`config.mk`:
```
export PLATFORM = asap7
export DESIGN_NAME = cargador_mascara
export DESIGN_NICKNAME = d
export VERILOG_FILES = /design/src/rtl/cargador_mascara.sv
export SDC_FILE = /design/constraint.sdc
export NUM_CORES = 1
export LEC_CHECK = 0
export ABC_AREA = 1
export ABC_CLOCK_PERIOD_IN_PS = 427
export BUFFER_PORTS_ARGS = -buffer_cell BUFx2_ASAP7_75t_R
export CAP_MARGIN = 10
export CORE_UTILIZATION = 57
export CORNER = TC
export CTS_CLUSTER_SIZE = 24
export DETAILED_ROUTE_END_ITERATION = 7
export PLACE_DENSITY_LB_ADDON = 0.1
export SETUP_SLACK_MARGIN = 2.0
export SYNTH_ARGS = -nofsm -noshare
export SYNTH_HDL_FRONTEND = slang
export SYNTH_SLANG_ARGS = --single-unit
```
`constraint.sdc`:
```
# times in ps, capacitances in fF
create_clock -name clk -period 427 [get_ports clk]
set_clock_uncertainty 15 [all_clocks]
set_input_delay 85.4 -clock clk [delete_from_list [all_inputs] [get_ports clk]]
set_output_delay 85.4 -clock clk [all_outputs]
set_load 1 [all_outputs]
```
`src/rtl/cargador_mascara.sv`:
```
// Mask coefficient loader: on a start pulse, reads N*N coefficients from a
// 1-cycle synchronous memory into a flat row-major register bank.
module cargador_mascara #(
    parameter int BITS_DIRECCION_MEM = 10,
    parameter int BITS_MASCARA       = 3,
    parameter int BITS_COEFICIENTE   = 8,
    parameter int MAX_TAMANO         = 5
) (
    input  logic                                                 clk,
    input  logic                                                 reset,
    input  logic                                                 inicio_carga,
    input  logic [BITS_DIRECCION_MEM-1:0]                        direccion_mem_inicio_mascara,
    input  logic [BITS_MASCARA-1:0]                              tamano_mascara,
    output logic [BITS_DIRECCION_MEM-1:0]                        mem_direccion,
    output logic                                                 mem_lectura,
    input  logic [BITS_COEFICIENTE-1:0]                          mem_datos,
    output logic [MAX_TAMANO*MAX_TAMANO*BITS_COEFICIENTE-1:0]    coeficientes,
    output logic                                                 mascara_lista,
    output logic                                                 ocupado,
    output logic                                                 error_tamano
);

    localparam int unsigned ENTRADAS   = MAX_TAMANO * MAX_TAMANO;
    localparam int          BITS_TOTAL = $clog2(ENTRADAS + 1);

    typedef enum logic [1:0] {
        REPOSO,
        LEER,
        ULTIMO
    } estado_t;

    estado_t                       estado, estado_sig;
    logic [BITS_DIRECCION_MEM-1:0] base;
    logic [BITS_TOTAL-1:0]         total;
    logic [BITS_TOTAL-1:0]         k;
    logic [BITS_TOTAL-1:0]         total_nuevo;
    logic                          tamano_ilegal;
    logic [BITS_COEFICIENTE-1:0]   banco [ENTRADAS];

    assign tamano_ilegal = (tamano_mascara == '0) || (int'(tamano_mascara) > MAX_TAMANO);
    assign total_nuevo   = BITS_TOTAL'(tamano_mascara) * BITS_TOTAL'(tamano_mascara);

    always_ff @(posedge clk or negedge reset) begin
        if (!reset) begin
            estado <= REPOSO;
        end else begin
            estado <= estado_sig;
        end
    end

    always_comb begin
        estado_sig    = estado;
        mem_lectura   = 1'b0;
        mem_direccion = '0;
        ocupado       = 1'b0;
        case (estado)
            REPOSO: begin
                if (inicio_carga && !tamano_ilegal) begin
                    estado_sig = LEER;
                end
            end
            LEER: begin
                ocupado       = 1'b1;
                mem_lectura   = 1'b1;
                mem_direccion = base + BITS_DIRECCION_MEM'(k);
                if (k == total - BITS_TOTAL'(1)) begin
                    estado_sig = ULTIMO;
                end
            end
            ULTIMO: begin
                ocupado    = 1'b1;
                estado_sig = REPOSO;
            end
            default: estado_sig = REPOSO;
        endcase
    end

    // k runs one ahead of the datum on mem_datos, so capture always targets k-1.
    always_ff @(posedge clk or negedge reset) begin
        if (!reset) begin
            base          <= '0;
            total         <= '0;
            k             <= '0;
            mascara_lista <= 1'b0;
            error_tamano  <= 1'b0;
            for (int unsigned i = 0; i < ENTRADAS; i++) begin
                banco[i] <= '0;
            end
        end else begin
            case (estado)
                REPOSO: begin
                    if (inicio_carga) begin
                        if (tamano_ilegal) begin
                            error_tamano <= 1'b1;
                        end else begin
                            base          <= direccion_mem_inicio_mascara;
                            total         <= total_nuevo;
                            k             <= '0;
                            error_tamano  <= 1'b0;
                            mascara_lista <= 1'b0;
                            for (int unsigned i = 0; i < ENTRADAS; i++) begin
                                if (i >= 32'(total_nuevo)) begin
                                    banco[i] <= '0;
                                end
                            end
                        end
                    end
                end
                LEER: begin
                    k <= k + BITS_TOTAL'(1);
                    if (k != '0) begin
                        banco[k - BITS_TOTAL'(1)] <= mem_datos;
                    end
                end
                ULTIMO: begin
                    banco[k - BITS_TOTAL'(1)] <= mem_datos;
                    mascara_lista             <= 1'b1;
                end
                default: ;
            endcase
        end
    end

    always_comb begin
        coeficientes = '0;
        for (int unsigned i = 0; i < ENTRADAS; i++) begin
            coeficientes[i*BITS_COEFICIENTE +: BITS_COEFICIENTE] = banco[i];
        end
    end

endmodule

```
==> results of run 1 <==
-- per-layer routing --
layer | GRT usage | vias up
M1 | - | 4445
M2 | 0.3022 | 6761
M3 | 0.2482 | 885
M4 | 0.02807 | 164
M5 | 0.02526 | 0
M6 | 0 | 0
M7 | 0 | -
-- power groups by stage --
stage / clock network [W] / logic, W / registers (W)
after floorplan: 0 / 0.00114 / 0.000715
after global placement: 0 / 0.00141 / 0.000730
after detailed placement: 0 / 0.00142 / 0.000730
after CTS: 0.000548 / 0.00145 / 0.000717
after global routing: 0.000569 / 0.00153 / 0.000725
final: 0.000547 / 0.00146 / 0.000718
-- kinds of logic after synthesis --
kind of cell / count (synthesis)
simple gates: 421
buf+inv: 295
compound gates: 265
flops: 223
xor+xnor: 9
fa+ha+maj: 1
other cells: 1
-- state kept, by name (all words and copies together) (netlist names) --
| signal | flops |
|---|---|
| coeficientes | 200 |
| base | 10 |
| k | 5 |
| total | 4 |
| estado | 2 |
| error_tamano | 1 |
| mascara_lista | 1 |
-- layout make-up --
cell class	instances	area (sq um)	share of cell area
timing repair buffer	294	22.66	0.1073
inverter	235	10.45	0.04952
clock buffer	47	7.363	0.03488
tie	223	9.754	0.04620
sequential	223	84.53	0.4004
multi-input combinational	696	72.49	0.3434
tap	128	3.732	0.01768
clock inverter	1	0.07290	0.0003453
timing repair inverter	1	0.04374	0.0002072
-- cells in the mapped netlist (7+ instances only) --
| master | instances | area, sq um |
|---|---|---|
| AND5x1 | 10 | 1.166 |
| NOR3x1 | 7 | 1.123 |
| AOI21x1 | 21 | 2.449 |
| AO21x1 | 20 | 1.750 |
| AND2x2 | 18 | 1.575 |
| NOR2x1 | 48 | 4.199 |
| INVx1 | 228 | 9.973 |
| DFFASRHQNx1 | 223 | 84.53 |
| BUFx2 | 24 | 1.750 |
| AND2x4 | 9 | 1.312 |
| NOR3x2 | 10 | 2.916 |
| AND3x1 | 16 | 1.400 |
| OA21x2 | 7 | 0.7144 |
| NAND2x1 | 293 | 25.63 |
| OAI21x1 | 214 | 24.96 |
| XOR2x2 | 8 | 1.283 |
| BUFx3 | 32 | 2.799 |
-- timing repair --
item | 4_1_cts | 5_1_grt
setup endpoints to repair | 9 | 8
cloned | 0 | 1
hold buffers | 14 | 0
hold endpoints to repair | 67 | 0
setup buffers | 9 | 5
resized for setup | 11 | 5
pin swaps | 4 | 6
-- through the flow --
stage | TNS [ps] | util
after CTS | -52.99 | 0.7029
after global routing | -91.60 | 0.7048
after floorplan | 0 | -
final | -21.07 | 0.7048
after global placement | 0 | 0.6714
after detailed placement | 0 | 0.6714
-- worst paths after layout --
path | cells after the start | end | slack [ps] | start
min | 3 | coeficientes[5]$_DFFE_PN0P_ | 4 | reset
max in group asynchronous | 4 | estado[0]$_DFFE_PN0P_ | 277 | reset
max | 9 | mem_direccion[4] | -10 | k[0]$_DFFE_PN0P_
min reg2reg | 1 | coeficientes[4]$_DFFE_PN0P_ | 41 | coeficientes[4]$_DFFE_PN0P_
min in group clk | 3 | base[4]$_DFFE_PN0P_ | 8 | direccion_mem_inicio_mascara[4]
max reg2reg | 7 | coeficientes[196]$_DFFE_PN0P_ | 44 | k[0]$_DFFE_PN0P_
-- cells in the final DEF (no fill, tap or decap), types with 6 or more instances in the layout --
| master | synthesis | routed |
|---|---|---|
| XOR2x2 | 8 | 8 |
| AND2x4 | 9 | 9 |
| TIEHIx1 | 1 | 223 |
| BUFx8 | 0 | 30 |
| AND5x1 | 10 | 10 |
| NAND2x1 | 293 | 293 |
| BUFx2 | 24 | 250 |
| AND3x1 | 16 | 16 |
| OA21x2 | 7 | 7 |
| INVx1 | 228 | 227 |
| DFFASRHQNx1 | 223 | 223 |
| NOR3x1 | 7 | 7 |
| OAI21x1 | 214 | 214 |
| AND2x2 | 18 | 18 |
| BUFx10 | 0 | 7 |
| AOI21x1 | 21 | 21 |
| BUFx6f | 1 | 6 |
| NOR3x2 | 10 | 10 |
| BUFx3 | 32 | 45 |
| NOR2x1 | 48 | 48 |
| INVx2 | 5 | 6 |
| AO21x1 | 20 | 20 |
-- critical path: stages, from the launching register on --
cell and delay (ps):
DFFASRHQNx1 64, NOR2x1 20, BUFx3 23, FAx1 20
INVx1 19, NAND3x1 22, AOI21x1 15, AOI21x1 14
OA21x2 24, BUFx3 17
==> metrics.csv, run 1 <==
metric;value;unit
setup_viol;3;
drt-pass1-iter-count;4;
clk_pin_slew_worst_paths;17;ps
status;complete, but fails checks;
startpoint_type;register;
grt_pass1_vias;11150;
grt_max_degree;66;
start_util;0.5765;
power.total;0.002726;W
design_area;211.1;sq um
power.leakage;157.3;nW
wl_m4;393;microns
layout.cells.non_filler;1848;
layout.nets;1725;
slew_headroom;0.5779;
synth_compound_gate_area_share;0.1753;
core-area;299.5;sq um
dieArea;376.5;sq um
intPower;0.001424;W
dp_cells;1771;
async_flop_share;1.000;
fillerInstances;1659;
area_delta_synth_final;22.26;%
wl_per_cell;2.087;microns
hold_violations;0;
syn_area;172.7;sq um
die_h;19.40;microns
port_buffers;237;
endpoint_kind;output port;
ys_seq_elements;223;
routed_wl;3.856;mm
cts_root_buf;BUFx4;
post-dp-hpwl;2.666;mm
num_io_pins;238;
critPathKind;reg -> out;
syn_inst;1215;
drc;0;
pre_cts_slack;25.67;ps
fp-row-count;64;
violations;negative setup slack;
numCtsBuffers;26;
power.sequential.fraction;0.264;
p_sw;0.001302;W
max_freq;2288;MHz
ir_drop;4694;uV
synth_comb_area_leader;simple AND/OR/NAND/NOR gates;
dr.max_layer_used;M5;
swShare;0.4776;
worstMarginPinSlew;135.1;ps
num_vias;12260;
p_per_area;12910;nW/um^2
clkSinkCount;223;
min_period_over_period;1.024;
power_frac_comb;0.536;
cp_data_required_time;327;ps
synth_flop_cell;DFFASRHQNx1;
yosysSeqAreaShare;0.4896;
drive_gt1_frac;0.2366;
route.m3.wl;1.907;mm
m2Wirelength;1.433;mm
synth.distinct_cells;34;
clockBufferDepth;3;
min_period;437.1;ps
worst_ep_arrival_time;337;ps
syn_avg_cell_area;0.1421;sq um
power_frac_clock;0.201;
yosys.area_share.simple;0.2350;
drv_slew;0;
drv_cap;0;
path_max_fanout;2;
rsz0062_at_grt;yes;
grt_use_total;0.1231;
grt_pass1_wl;6.039;mm
hold_path_class;in -> async;
placed_cell_area;201.1;sq um
whs;3.551;ps
cts_tree;built;
clkLatencyLatePin;99;ps
setup_slack;-10.06;ps
antenna_cells;0;
vias_per_cell;6.631;
grt-ovfl-total;0;
drtAntennaViolNets;0;
htreeDepth;1;
place_congestion;0.5654;
synth_xor_area_frac;0.008359;
synth_adder_area_share;0.001182;
drt_iter0_markers;275;
die_w;19.40;microns
synth_warnings;1;
Power figures use the tool's default switching activity.
==> run 2, diff against run 1 <==
==> constraint.sdc (replaced) <==
# times in ps, capacitances in fF
create_clock -name clk -period 427 [get_ports clk]
set_clock_uncertainty 15 [all_clocks]
set_input_delay 21.35 -clock clk [delete_from_list [all_inputs] [get_ports clk]]
set_output_delay 21.35 -clock clk [all_outputs]
set_load 1 [all_outputs]
==> run 2 against run 1 <==
Sequential share of layout area down 0.40 points. Largest power group unchanged. Flip-flop and latch count did not move. Die area is the same. The flow now finishes without violations. Global-route usage increased by 0.15 points. Critical path type unchanged. Fmax up 7.0%. Critical endpoint is now mem_direccion[8]. Sequential power grew 0.6%. Clock-buffer cell count down 6. Cell count increased by 2.7%. Power is 3.4% lower. Hold slack improved by 1.9 ps. Worst setup slack better by 29 ps. First-iteration DRC count shrank 5.1%.
==> metrics.csv, run 2 (same netlist as run 1, synthesis figures left out) <==
metric;value;unit
power.leakage;157.4;nW
max_freq;2449;MHz
core-area;299.5;sq um
fp-row-count;64;
cts_root_buf;BUFx4;
drt_iter0_markers;261;
hold_path_class;in -> async;
setup_viol;0;
hold_violations;0;
p_per_area;12340;nW/um^2
path_max_fanout;17;
drive_gt1_frac;0.2582;
area_delta_synth_final;23.50;%
drv_cap;0;
slew_headroom;0.4317;
grt_use_total;0.1246;
worstMarginPinSlew;181.9;ps
drt-pass1-iter-count;5;
endpoint_kind;output port;
start_util;0.5765;
clk_pin_slew_worst_paths;16;ps
min_period_over_period;0.9564;
rsz0062_at_grt;no;
numCtsBuffers;27;
drv_slew;0;
drtAntennaViolNets;0;
drc;0;
ir_drop;4945;uV
critPathKind;reg -> out;
cts_tree;built;
routed_wl;3.885;mm
num_vias;12380;
m2Wirelength;1.350;mm
layout.cells.most_common;BUFx2;
largest_register_ffs;200;
antenna_cells;0;
htreeDepth;1;
grt_pass1_vias;11440;
clockBufferDepth;3;
clkSinkCount;223;
grt-ovfl-total;0;
post-dp-hpwl;2.660;mm
startpoint_type;register;
final_cell_mix;335 x BUFx2, 293 x NAND2x1, 227 x INVx1;
worst_ep_arrival_time;372;ps
die_h;19.40;microns
status;completed;
wl_per_cell;2.047;microns
utilization;0.7119;
route.m3.wl;1.940;mm
wl_m4;463;microns
layout.nets;1782;
dieArea;376.5;sq um
grt_max_degree;69;
place_congestion;0.5727;
port_buffers;237;
vias_per_cell;6.520;
final.setup.tns;0;ps
cp_data_required_time;391;ps
num_io_pins;238;
grt_pass1_wl;6.103;mm
min_period;408.4;ps
clkLatencyLatePin;100;ps
die_w;19.40;microns
## run 2: power by group
part           internal (W)  switching, W  leakage (nW)
clock network      0.000251      0.000214          7.63
registers          0.000620      0.000102          32.6
logic              0.000467      0.000978           117
total               0.00134       0.00129           157
## run 2: path summary, 6_finish.rpt
check | from | to | slack [ps] | cells past startpoint
worst max-delay path | k[4]$_DFFE_PN0P_ | mem_direccion[8] | 19 | 8
worst min-delay path | reset | coeficientes[4]$_DFFE_PN0P_ | 5 | 6
worst max register to register | estado[0]$_DFFE_PN0P_ | coeficientes[152]$_DFFE_PN0P_ | 23 | 8
worst min register to register | coeficientes[3]$_DFFE_PN0P_ | coeficientes[3]$_DFFE_PN0P_ | 41 | 1
max in group asynchronous | reset | coeficientes[36]$_DFFE_PN0P_ | 279 | 7
min in group clk | tamano_mascara[1] | total[3]$_DFFE_PN0P_ | 6 | 6
## run 2: final cells by class
class                           count  area, sq um
Inverter                          235        10.44
Timing Repair Buffer              351        26.36
Tap cell                          128        3.732
Fill cell                        1646        86.28
Tie cell                          223        9.754
Sequential cell                   223        84.53
Clock buffer                       41        5.832
Clock inverter                      1      0.07290
Multi-Input combinational cell    696        72.52
## run 2: metrics by stage
stage	area, sq um	total power [W]	hold WS, ps	worst slack, ps	instances
detailed placement	200.3	0.002128	17.93	19.91	1764
finish	213.2	0.002632	5.448	18.63	1898
floorplan	182.4	0.001854	-14.81	90.42	1437
global placement	200.3	0.002117	18.67	23.82	1764
CTS	213.1	0.002630	2.640	2.698	1898
global route	213.2	0.002730	0.3919	2.032	1898
## run 2: per-layer routing
layer	track usage	share of wire
M2	0.2936	0.35
M3	0.2548	0.50
M4	0.03514	0.12
M5	0.02729	0.034
M6	0	0
M7	0	0
## run 2: critical path, cell delays in order, from the launching register on
cell,delay [ps]
DFFASRHQNx1,68
BUFx6f,34
XOR2x2,45
AND3x1,32
AOI21x1,23
NOR2x1,22
NOR2x1,15
NOR2x1,10
BUFx2,19
## run 2: repair_timing
item                                    in CTS  in global routing
endpoints found under the setup margin       9                  4
hold buffers                                89                  0
gates cloned                                 0                  0
setup buffers                                3                  0
endpoints found under the hold margin      424                  0
